## src/rtl/anode_scan_driver.sv

```systemverilog
// ----------------------------------------------------------------------------
// anode_scan_driver
//
// Drives an 8-digit seven-segment display by time-multiplexing. One digit is
// lit per slot. Each slot lasts REFRESH_DIV clock cycles, and the scan visits
// digits 0..7 in a repeating frame. The digit data, enables and decimal points
// are copied into shadow registers once per frame, on the wrap from digit 7 to
// digit 0. Changing the inputs mid-frame therefore never tears the display.
//
// Optional feature macro: SCAN_BLANKING_EN
//   defined   : the first BLANK_CYCLES output cycles of every slot are dark
//               (anti-ghosting).
//   undefined : BLANK_CYCLES has no effect, and a lit digit turns on in the
//               same cycle as anode_onehot moves to it.
//
// Parameters
//   REFRESH_DIV  : clock cycles per digit slot (>= 2)
//   BLANK_CYCLES : dark cycles at the start of each slot (< REFRESH_DIV)
//
// Ports
//   clk          in   single rising-edge clock
//   rst          in   asynchronous active-high reset
//   digits_in    in   [31:0] eight hex nibbles, digit k = digits_in[4k+3:4k]
//   digit_en     in   [7:0]  bit k lights digit k
//   dp_in        in   [7:0]  bit k lights the decimal point of digit k
//   an           out  [7:0]  active-low anode drive, bit k = digit k
//   seg          out  [6:0]  active-low segments {g,f,e,d,c,b,a}
//   dp           out         active-low decimal point
//   anode_onehot out  [7:0]  active-high scan position, bit (7-idx)
//   frame_tick   out         one-cycle pulse after the 7->0 wrap
// ----------------------------------------------------------------------------
module anode_scan_driver #(
    parameter int REFRESH_DIV  = 100000,
    parameter int BLANK_CYCLES = 1000
) (
    input  logic        clk,
    input  logic        rst,
    input  logic [31:0] digits_in,
    input  logic [7:0]  digit_en,
    input  logic [7:0]  dp_in,
    output logic [7:0]  an,
    output logic [6:0]  seg,
    output logic        dp,
    output logic [7:0]  anode_onehot,
    output logic        frame_tick
);

    localparam int CW = (REFRESH_DIV > 1) ? $clog2(REFRESH_DIV) : 1;
    localparam logic [CW-1:0] CNT_LAST = CW'(REFRESH_DIV - 1);

`ifdef SCAN_BLANKING_EN
    localparam int BLANK_EFF = BLANK_CYCLES;
`else
    // Without blanking the window is zero cycles long. The parameter is still
    // referenced so that both builds have the same parameter list.
    localparam int BLANK_EFF = BLANK_CYCLES * 0;
`endif

    // Hex nibble to active-low segment pattern, bit order {g,f,e,d,c,b,a}
    function automatic logic [6:0] hex_to_seg(input logic [3:0] nib);
        logic [6:0] pat;
        case (nib)
            4'h0:    pat = 7'b1000000;
            4'h1:    pat = 7'b1111001;
            4'h2:    pat = 7'b0100100;
            4'h3:    pat = 7'b0110000;
            4'h4:    pat = 7'b0011001;
            4'h5:    pat = 7'b0010010;
            4'h6:    pat = 7'b0000010;
            4'h7:    pat = 7'b1111000;
            4'h8:    pat = 7'b0000000;
            4'h9:    pat = 7'b0010000;
            4'hA:    pat = 7'b0001000;
            4'hB:    pat = 7'b0000011;
            4'hC:    pat = 7'b1000110;
            4'hD:    pat = 7'b0100001;
            4'hE:    pat = 7'b0000110;
            4'hF:    pat = 7'b0001110;
            default: pat = 7'b1111111;
        endcase
        return pat;
    endfunction

    logic [CW-1:0] r_cnt;
    logic [2:0]    r_idx;
    logic [31:0]   r_dig_sh;
    logic [7:0]    r_en_sh;
    logic [7:0]    r_dp_sh;

    logic [7:0]    r_an;
    logic [6:0]    r_seg;
    logic          r_dp;
    logic [7:0]    r_onehot;
    logic          r_ftick;

    logic          w_slot_last;
    logic          w_wrap;
    logic          w_open;
    logic          w_lit;
    logic [3:0]    w_nib;
    logic [7:0]    w_an;
    logic [6:0]    w_seg;
    logic          w_dp;

    assign w_slot_last = (r_cnt == CNT_LAST);
    assign w_wrap      = w_slot_last && (r_idx == 3'd7);

    // Outside the blanking window once cnt >= BLANK_EFF. The comparison is
    // written as cnt+1 > BLANK_EFF in one extra bit so that a zero-length
    // window is not a constant unsigned compare.
    assign w_open = (({1'b0, r_cnt} + (CW+1)'(1)) > (CW+1)'(BLANK_EFF));
    assign w_lit  = r_en_sh[r_idx] & w_open;
    assign w_nib  = r_dig_sh[{r_idx, 2'b00} +: 4];

    // Slot counter and scan index
    always_ff @(posedge clk or posedge rst) begin
        if (rst) begin
            r_cnt <= '0;
            r_idx <= 3'd0;
        end else if (w_slot_last) begin
            r_cnt <= '0;
            r_idx <= r_idx + 3'd1;
        end else begin
            r_cnt <= r_cnt + CW'(1);
        end
    end

    // Frame snapshot of the display inputs, taken only on the 7->0 wrap
    always_ff @(posedge clk or posedge rst) begin
        if (rst) begin
            r_dig_sh <= 32'h0000_0000;
            r_en_sh  <= 8'h00;
            r_dp_sh  <= 8'h00;
        end else if (w_wrap) begin
            r_dig_sh <= digits_in;
            r_en_sh  <= digit_en;
            r_dp_sh  <= dp_in;
        end
    end

    // Next values of the pin drives for the current index and count
    always_comb begin
        w_an  = 8'hFF;
        w_seg = 7'h7F;
        w_dp  = 1'b1;
        if (w_lit) begin
            w_an  = ~(8'h01 << r_idx);
            w_seg = hex_to_seg(w_nib);
            w_dp  = ~r_dp_sh[r_idx];
        end else begin
            w_an  = 8'hFF;
            w_seg = 7'h7F;
            w_dp  = 1'b1;
        end
    end

    // Registered pin drives, one cycle behind idx/cnt
    always_ff @(posedge clk or posedge rst) begin
        if (rst) begin
            r_an     <= 8'hFF;
            r_seg    <= 7'h7F;
            r_dp     <= 1'b1;
            r_onehot <= 8'h00;
            r_ftick  <= 1'b0;
        end else begin
            r_an     <= w_an;
            r_seg    <= w_seg;
            r_dp     <= w_dp;
            r_onehot <= 8'h80 >> r_idx;
            r_ftick  <= w_wrap;
        end
    end

    assign an           = r_an;
    assign seg          = r_seg;
    assign dp           = r_dp;
    assign anode_onehot = r_onehot;
    assign frame_tick   = r_ftick;

endmodule

```

## config.mk

```make
export PLATFORM = ihp-sg13g2
export DESIGN_NAME = anode_scan_driver
export DESIGN_NICKNAME = d
export VERILOG_FILES = /design/src/rtl/anode_scan_driver.sv
export SDC_FILE = /design/constraint.sdc
export NUM_CORES = 1
export LEC_CHECK = 0
export BUFFER_PORTS_ARGS = -buffer_cell sg13g2_buf_2
export CAP_MARGIN = 20
export CORE_UTILIZATION = 45
export DETAILED_ROUTE_END_ITERATION = 16
export HOLD_SLACK_MARGIN = 0.03
export PLACE_DENSITY = 0.68
export SLEW_MARGIN = 20
export SYNTH_ARGS = -nofsm -noshare
export SYNTH_HDL_FRONTEND = slang
export SYNTH_SLANG_ARGS = --single-unit
```

## constraint.sdc

```tcl
create_clock -name clk -period 4.5 [get_ports clk]
set_input_delay 0.45 -clock clk [delete_from_list [all_inputs] [get_ports clk]]
set_output_delay 0.45 -clock clk [all_outputs]
set_load 0.02 [all_outputs]
```

==> results of run 1 <==
[layer usage]
layer	share of wire, %	wire, um	track usage, %	vias up
Metal1	-	-	-	1364
Metal2	51	5977	14.61	1091
Metal3	48	5632	10.74	8
Metal4	0.31	36	0	0
Metal5	0	0	0	-
[through the flow]
stage                     hold WS [ps]  power (mW)  cells
after floorplan                  264.2       1.134    308
after global placement           284.0       1.151    396
after detailed placement         280.4       1.151    396
after CTS                        286.3       1.613    416
after global routing             262.5       1.645    416
final                            289.6       1.605    416
[worst paths after layout]
| check | end | slack [ps] |
|---|---|---|
| worst min-delay path | an[2] | 290 |
| min in group asynchronous | r_dig_sh[30] | 480 |
| max in group asynchronous | r_dp_sh[6] | 3270 |
| worst max-delay path | r_dig_sh[1] | 2440 |
| worst min register to register | an[2] | 290 |
| worst max register to register | r_dig_sh[1] | 2440 |
[power groups by stage]
stage / Clock (mW) / Sequential, mW / Combinational (mW)
after floorplan: 0 / 1.13 / 0.00765
after global placement: 0 / 1.12 / 0.0276
after detailed placement: 0 / 1.12 / 0.0278
after CTS: 0.474 / 1.11 / 0.0278
after global routing: 0.505 / 1.11 / 0.0302
final: 0.467 / 1.11 / 0.0273
[final cells by class]
cell class                      count  area, um^2
Fill cell                         845        7450
Inverter                           25       136.1
Multi-Input combinational cell    176        2562
Timing Repair Buffer              102       874.5
Clock buffer                       17       391.9
Clock inverter                      3       16.33
Sequential cell                    93        4556
[cell usage after synthesis (all sizes together)]
library cell	instances
a21oi	3
a221oi	3
and2	15
and3	2
and4	1
buf	14
dfrbpq	93
inv	25
mux2	54
mux4	12
nand2	11
nand2b	3
nand3	5
nand4	5
nor2	17
nor2b	6
nor3	9
nor4	5
o21ai	3
or2	3
or3	1
xnor2	12
xor2	6
[state kept, by name, indices dropped and copies added, names as in the netlist]
name / cells
r_cnt: 17
anode_onehot: 8
r_dig_sh: 32
seg: 7
dp: 1
r_idx: 3
r_dp_sh: 8
frame_tick: 1
r_en_sh: 8
an: 8
[cells by family after synthesis]
group           after synthesis  share of synthesized area (%)
mux                          66                          19.33
buf+inv                      39                          4.247
compound gates                9                          1.318
xor+xnor                     18                          3.515
flops                        93                          61.29
simple gates                 83                          10.30
==> impl_metrics.json, run 1 <==
{
  "status": "finished, violations left",
  "violations": "fanout limit",
  "hold_start": "r_en_sh[2]",
  "grt_pass1_wl_mm": 18.36,
  "skew_ps": 5.058,
  "crit_path_start_kind": "register",
  "crit_path_frequent_cell": "buf_1",
  "cp_num_buf_inv": 3,
  "num_vias": 2463,
  "boundaryPins": 75,
  "drv_fanout": 1,
  "rsz0062_at_grt": "false",
  "postRouteAntennaNets": 0,
  "worst_slack_ps": 2444,
  "slowest_stage": "nor4_2",
  "fp.dieW_um": 163.5,
  "cts_resized": 0,
  "cts_root_buffer": "buf_4",
  "start_util_pct": 46.50,
  "slew_headroom_pct": 83.06,
  "firstDrtPassIters": 4,
  "postLayoutCellArea_um2": 8537,
  "crit_fanout": 8,
  "syn2layout_area_growth_pct": 14.84,
  "cts.sinks": 93,
  "critPathMaxStageDelay_ps": 390,
  "cp.arrival_ps": 2280,
  "hold_violations": 0,
  "cts_tree": "built",
  "yosysWarnings": 1,
  "p_sw_mw": 0.2111,
  "yosysTopAreaCell": "dfrbpq_1",
  "p_int_mw": 1.394,
  "grt_pass1_vias": 2808,
  "die_y_um": 163.5,
  "fmax_ghz": 0.4864,
  "syn-num-nets": 358,
  "postCtsSetupBuffers": 0,
  "final_cell_mix": "93 x dfrbpq_1, 74 x buf_2, 54 x mux2_1",
  "die_area_um2": 26740,
  "num_rows": 33,
  "overflow": 0,
  "synth_area_leaders": "dfrbpq_1 61%, mux2_1 13%, mux4_1 6.2%, xnor2_1 2.3%, inv_1 1.8%",
  "pre_cts_ws_ps": 2395,
  "switching_share_pct": 13.15,
  "criticalPathCategory": "reg2reg",
  "ys_types": 28,
  "cts_made_buffers": 17,
  "setup_violations": 0,
  "pwr-share-seq_pct": 69.2,
  "worstPathCellList": "nor2b_1, nand4_1, nor4_2, buf_1, buf_1, buf_1, mux2_1",
  "synth_top_area_share_pct": 61.29,
  "path_depth": 7,
  "synth_seq_cells": 93,
  "clockBufferDepth": 2,
  "cap_violations": 0,
  "viasPerCell": 5.921,
  "grt_start_max_net_pins": 17,
  "grt_usage_pct": 6.246,
  "n_tap_cell": 0,
  "worst_ir_drop_vdd_mv": 1.172,
  "timing.reg2reg.worst_path_depth": 7,
  "power_frac_comb_pct": 1.7,
  "synthCells": 308,
  "ys_seq_area_share_pct": 61.29,
  "clkPwrFrac_pct": 29.1,
  "routed_wl_mm": 11.65,
  "htree_num_levels": 4,
  "p_per_area_nw_per_um2": 188.1,
  "cts_hold_buf": 0,
  "min_period_ps": 2056,
  "hold_depth": 1,
  "crit_path_start": "r_cnt[7]",
  "critPathRequiredTime_ps": 4720,
  "clk_latency_ps": 340,
  "drive_above_1_share_pct": 22.60,
  "syn_avg_cell_area_um2": 24.14,
  "place_congestion": 0.5298,
  "coreArea_um2": 15990,
  "utilization_pct": 53.40,
  "drt_iter0_markers": 119,
  "p_leak_nw": 513.3,
  "r2r_start": "r_cnt[7]",
  "drc": 0,
  "slew_violations": 0,
  "dp_hpwl_mm": 9.110,
  "finalNetCount": 465,
  "antenna_found_initial": 0,
  "critPathTopFamily": "buffers and inverters",
  "place_area_um2": 8129,
  "fin_tns_setup_ps": 0,
  "endpoint_kind": "register",
  "worst_slew_pin_slew_ps": 424.6,
  "syn_area_um2": 7434,
  "wl_per_cell_um": 28.00,
  "hold_path.class": "reg2reg",
  "insertedDiodeCount": 0,
  "cts.clk_slew.worst_paths_ps": 30,
  "final_common_cell": "dfrbpq_1",
  "portBuffers": 74,
  "min_period_over_period_pct": 45.68
}
No activity file was read; power rests on OpenSTA's default activity.
==> run 2: changes to the inputs <==
--- a/config.mk
+++ b/config.mk
@@ -5,6 +5,7 @@
 export SDC_FILE = /design/constraint.sdc
 export NUM_CORES = 1
 export LEC_CHECK = 0
+export ABC_AREA = 1
 export BUFFER_PORTS_ARGS = -buffer_cell sg13g2_buf_2
 export CAP_MARGIN = 20
 export CORE_UTILIZATION = 45
==> constraint.sdc (replaced) <==
create_clock -name clk -period 2.1 [get_ports clk]
set_input_delay 0.21 -clock clk [delete_from_list [all_inputs] [get_ports clk]]
set_output_delay 0.21 -clock clk [all_outputs]
set_load 0.02 [all_outputs]
==> run 2 against run 1 <==
Compared with the run above:
- synthesized cell count up 16%
- synthesized area decreased by 2.7%
- worst hold slack got worse by 240 ps
- largest cell class unchanged
- the run still ends with fanout limit unresolved
- clock skew barely moved
==> impl_metrics.json, run 2 <==
{
  "status": "finished, violations left",
  "violations": "fanout limit",
  "place_congestion": 0.5093,
  "rrSetupSlack_ps": 440,
  "setup_violations": 0,
  "crit_path_start_kind": "register",
  "num_rows": 33,
  "min_period_ps": 1665,
  "criticalPathCategory": "reg2reg",
  "cts_made_buffers": 17,
  "antenna_found_initial": 0,
  "r2r_start": "r_idx[0]",
  "overflow": 0,
  "crit_path_frequent_cell": "inv_1",
  "die_area_um2": 26180,
  "die_y_um": 161.8,
  "synth-main-ff-cell": "dfrbpq_1",
  "hold_path.class": "in2reg",
  "crit_end": "seg[1]",
  "num_vias": 2725,
  "whs_ps": 52.25,
  "grt_usage_pct": 6.539,
  "routed_wl_mm": 12.23,
  "boundaryPins": 75,
  "pre_cts_ws_ps": 423.9,
  "p_per_area_nw_per_um2": 420.1,
  "cts_hold_buf": 0,
  "htree_num_levels": 4,
  "syn-num-nets": 406,
  "synth_area_leaders": "dfrbpq_1 63%, mux2_1 12%, inv_1 3.8%, nand2_1 2.9%, nor2_1 2.7%",
  "worst_slew_pin_slew_ps": 312.0,
  "viasPerCell": 5.823,
  "dp_hpwl_mm": 9.757,
  "fin_tns_setup_ps": 0,
  "yosysWarnings": 1,
  "syn_area_um2": 7236,
  "p_leak_nw": 503.9,
  "postRouteAntennaNets": 0,
  "critPathRequiredTime_ps": 2290,
  "synth_top_area_share_pct": 62.97,
  "cts_resized": 0,
  "postCtsSetupBuffers": 0,
  "synthCells": 356,
  "fmax_ghz": 0.6007,
  "grt_pass1_wl_mm": 19.32,
  "final_cell_mix": "93 x dfrbpq_1, 75 x buf_2, 53 x inv_1",
  "drc": 0,
  "firstDrtPassIters": 4,
  "worst_slack_ps": 435.4,
  "cts_root_buffer": "buf_4",
  "start_util_pct": 45.95,
  "slew_headroom_pct": 87.56,
  "endpoint_kind": "register",
  "skew_ps": 4.865,
  "insertedDiodeCount": 0,
  "crit_path_start": "r_idx[0]",
  "top_regs": "r_dig_sh: 32 flops, r_cnt: 17 flops",
  "cts.clk_slew.worst_paths_ps": 30,
  "synthTopCellsByCount": "93 x dfrbpq_1, 50 x inv_1, 47 x mux2_1",
  "n_tap_cell": 0,
  "wl_per_cell_um": 26.13,
  "crit_fanout": 7,
  "worst_r2r_endpoint": "seg[1]",
  "drive_above_1_share_pct": 20.73,
  "ys_seq_area_share_pct": 62.97,
  "portBuffers": 74,
  "worstPathCellList": "nor2_1, buf_1, a22oi_1, and3_1, inv_1, o21ai_1, inv_1, nand2_1, a221oi_1",
  "finalNetCount": 517,
  "drt_iter0_markers": 184,
  "min_period_over_period_pct": 79.27,
  "grt_start_max_net_pins": 17,
  "slowest_stage": "nor2_1",
  "largest_register_ffs": 32,
  "cp.arrival_ps": 1850,
  "yosysTopAreaCell": "dfrbpq_1",
  "synth_seq_cells": 93,
  "critPathMaxStageDelay_ps": 270,
  "clk_latency_ps": 330,
  "utilization_pct": 53.61,
  "cts.sinks": 93,
  "rsz0062_at_grt": "false",
  "syn2layout_area_growth_pct": 16.67,
  "grt_pass1_vias": 2995,
  "final_common_cell": "dfrbpq_1",
  "fp.dieW_um": 161.8,
  "timing.reg2reg.worst_path_depth": 9,
  "slew_violations": 0,
  "regMostFlops": "r_dig_sh",
  "ys_types": 24,
  "syn_avg_cell_area_um2": 20.33,
  "drv_fanout": 1,
  "cts_tree": "built",
  "clockBufferDepth": 2,
  "hold_violations": 0,
  "coreArea_um2": 15750,
  "yosys.cell_count.top_type": "dfrbpq_1",
  "cap_violations": 0,
  "worst_ir_drop_vdd_mv": 6.677
}
-- run 2: cell count changes in the layout (fill, tap and decap cells not counted), moves of 5 or more --
cell and delta:
inv_1 +25, nand2_1 +18, a22oi_1 +17, mux4_1 -12, and2_1 -11, nor2_1 +10, a21oi_1 +7, mux2_1 -7
nand3_1 +6, nor2b_1 +5, xor2_1 -5
-- run 2: area by class of cell --
cell class	count	area, um^2
timing repair buffer	102	876.4
multi-input combinational	203	2330
clock inverter	3	16.33
sequential	93	4556
inverter	50	272.2
fill	864	7305
clock buffer	17	391.9
-- run 2: power breakdown --
group / internal [mW] / switching [mW]
registers: 2.40 / 0.0181
clock network: 0.578 / 0.415
logic: 0.0643 / 0.0667
total: 3.05 / 0.499
-- run 2: how the worst min path moves through the flow --
stage / from / to / slack (ps) / cells after the start
floorplan: r_cnt[1] / r_cnt[1] / 260 / 1
global placement: r_cnt[0] / r_cnt[0] / 270 / 1
detailed placement: r_cnt[8] / r_cnt[8] / 280 / 1
CTS: digits_in[26] / r_dig_sh[26] / 40 / 3
global route: digits_in[26] / r_dig_sh[26] / 40 / 3
finish: digits_in[26] / r_dig_sh[26] / 50 / 3
-- run 2: logic make-up (layout without fill, tap and decap cells) --
family | count (synthesis) | after routing | synth area share (%)
AND/OR/NAND/NOR | 106 | 106 | 12.54
flip-flops | 93 | 93 | 62.97
multiplexers | 47 | 47 | 11.79
XOR/XNOR | 10 | 10 | 2.006
buffers and inverters | 60 | 172 | 4.840
AO/OA/AOI/OAI | 40 | 40 | 5.859
-- run 2: worst max-delay path, delay by kind of cell, from the launching register on --
family                 cells  cell delay, ps
and+or+nand+nor            3             530
buffers and inverters      3             430
AOI/OAI and AO/OA          3             350
DFF                        1             210
-- run 2: layer usage --
metal / share of wire (%) / GRT usage (%) / wire length (um)
Metal2: 53 / 16.17 / 6490
Metal5: 0 / 0 / 0
Metal4: 0.91 / 0 / 111
Metal3: 46 / 10.61 / 5627
-- run 2: stage by stage --
stage	instances	power (mW)	area, um^2
global route	468	3.636	8442
finish	468	3.547	8442
detailed placement	448	2.578	8034
CTS	468	3.567	8442
global placement	448	2.575	8034
floorplan	356	2.517	7236
==> run 3: changes to the inputs <==
==> constraint.sdc (replaced) <==
create_clock -name clk -period 1.6 [get_ports clk]
set_input_delay 0.16 -clock clk [delete_from_list [all_inputs] [get_ports clk]]
set_output_delay 0.16 -clock clk [all_outputs]
set_load 0.02 [all_outputs]
==> run 3 against run 2 <==
Compared with the run above:
- the run still ends with fanout limit unresolved
- register-to-register slack lost 300 ps
- largest cell class unchanged
- cell count grew 13%
- sequential share of layout area shrank 5.2 points
- die area is the same
- routed wire length grew 8.2%
- core utilization grew 5.7 points
- clock skew grew 2.5 ps
- setup slack lost 300 ps
==> impl_metrics.json, run 3 (synthesis gave the netlist of run 2 again) <==
{
  "rsz0062_at_grt": "false",
  "total_power_mw": 4.739,
  "violations": "fanout limit",
  "crit_path_start_kind": "register",
  "cts_root_buffer": "buf_4",
  "num_vias": 3059,
  "fmax_ghz": 0.6816,
  "largest_register_ffs": 32,
  "portBuffers": 74,
  "dp_hpwl_mm": 9.714,
  "coreArea_um2": 15750,
  "cts.sinks": 93,
  "place_congestion": 0.5063,
  "grt_start_max_net_pins": 17,
  "grt_usage_pct": 7.066,
  "multi_input_area_um2": 2333,
  "worst_ir_drop_vdd_mv": 15.86,
  "final_common_cell": "dfrbpq_1",
  "r2r_start": "r_idx[0]",
  "postRouteAntennaNets": 0,
  "worst_slew_pin_slew_ps": 252.6,
  "routed_wl_mm": 13.23,
  "status": "finished, violations left",
  "fin_tns_setup_ps": 0,
  "grt_pass1_vias": 3274,
  "start_util_pct": 45.95,
  "syn2layout_area_growth_pct": 29.09,
  "slew_headroom_pct": 89.92,
  "antenna_found_initial": 0,
  "num_rows": 33,
  "endpoint_kind": "register",
  "dp.cells": 460,
  "p_leak_nw": 473.9,
  "regMostFlops": "r_dig_sh",
  "drv_fanout": 1,
  "hold_violations": 0,
  "criticalPathCategory": "reg2reg",
  "die_y_um": 161.8,
  "final_cell_mix": "93 x dfrbpq_1, 82 x buf_2, 51 x inv_1",
  "n_fill_cell": 775,
  "cts_made_buffers": 17,
  "firstDrtPassIters": 4,
  "grt_pass1_wl_mm": 21.09,
  "clk_latency_ps": 340,
  "min_period_over_period_pct": 91.70,
  "cap_violations": 0,
  "cts_tree": "built",
  "postCtsSetupBuffers": 0,
  "crit_path_start": "r_idx[0]",
  "regArea_um2": 4556,
  "crit_fanout": 7,
  "min_period_ps": 1467,
  "drc": 0,
  "critPathRequiredTime_ps": 1800,
  "fp.dieW_um": 161.8,
  "skew_ps": 7.382,
  "stdcell_count": 528,
  "n_tap_cell": 0,
  "p_per_area_nw_per_um2": 507.4,
  "insertedDiodeCount": 0,
  "cts.clk_slew.worst_paths_ps": 40,
  "top_regs": "r_dig_sh: 32 flops, r_cnt: 17 flops",
  "die_area_um2": 26180,
  "setup_violations": 0,
  "hold_path.class": "in2async",
  "overflow": 0,
  "clockBufferDepth": 2,
  "viasPerCell": 5.794,
  "finalNetCount": 577,
  "wl_per_cell_um": 25.05,
  "slew_violations": 0,
  "cp.arrival_ps": 1670,
  "boundaryPins": 75,
  "drt_iter0_markers": 144,
  "drive_above_1_share_pct": 20.45,
  "rrSetupSlack_ps": 130,
  "htree_num_levels": 4
}
==> run 3: changes by cell type in the layout (fill, tap and decap cells not counted), sizes merged <==
cell         previous run  this run
dlygate4sd3             0        48
buf                   119       131
==> run 3: final timing paths <==
check	end	cells after the start
max	seg[0]	11
min	r_cnt[13]	2
max reg2reg	seg[0]	11
min reg2reg	r_cnt[2]	1
max in group asynchronous	seg[3]	4
min in group clk	r_cnt[2]	1
==> run 3: timing repair <==
action | 4_1_cts | 5_1_grt
setup endpoints to repair | 0 | 5
hold buffers | 48 | 0
resized for setup | 0 | 3
hold endpoints to repair | 48 | 0
==> run 3: metal layers <==
| metal | vias up | global-route usage [%] | wire, um |
|---|---|---|---|
| Metal3 | 62 | 11.16 | 5850 |
| Metal4 | 0 | 0 | 269 |
| Metal1 | 1611 | - | - |
| Metal5 | - | 0 | 0 |
| Metal2 | 1386 | 17.87 | 7107 |
==> run 3: final cells by class <==
type,instances,share of cell area (%)
clock buffer,17,4.196
clock inverter,3,0.1748
inverter,50,2.953
multi-input combinational,203,24.98
sequential,93,48.78
timing repair buffer,162,18.92
==> run 3: power breakdown <==
group	switching, mW	internal [mW]
Combinational	0.0992	0.149
Clock	0.551	0.759
Sequential	0.0252	3.16
Total	0.675	4.06
==> run 3: critical path, stage by stage (launching register included) <==
cell and delay [ps]:
dfrbpq_1 220, inv_1 60, nor2_1 120, buf_1 190, a22oi_1 130, nand3_1 60
nand2_1 120, inv_1 100, nor2_1 70, nor2_1 100, a221oi_1 70, nor3_1 90
==> run 3: through the flow <==
step / setup WS, ps / cell area (um^2) / utilization, % / hold slack, ps
final: 132.8 / 9341 / 59.32 / 88.03
after global routing: 0.02864 / 9341 / 59.32 / 81.42
after CTS: 92.33 / 9333 / 59.27 / 78.29
after detailed placement: 109.9 / 8141 / 51.70 / 271.4
after global placement: 198.8 / 8141 / 51.70 / 268.2
after floorplan: 162.2 / 7238 / - / 258.0
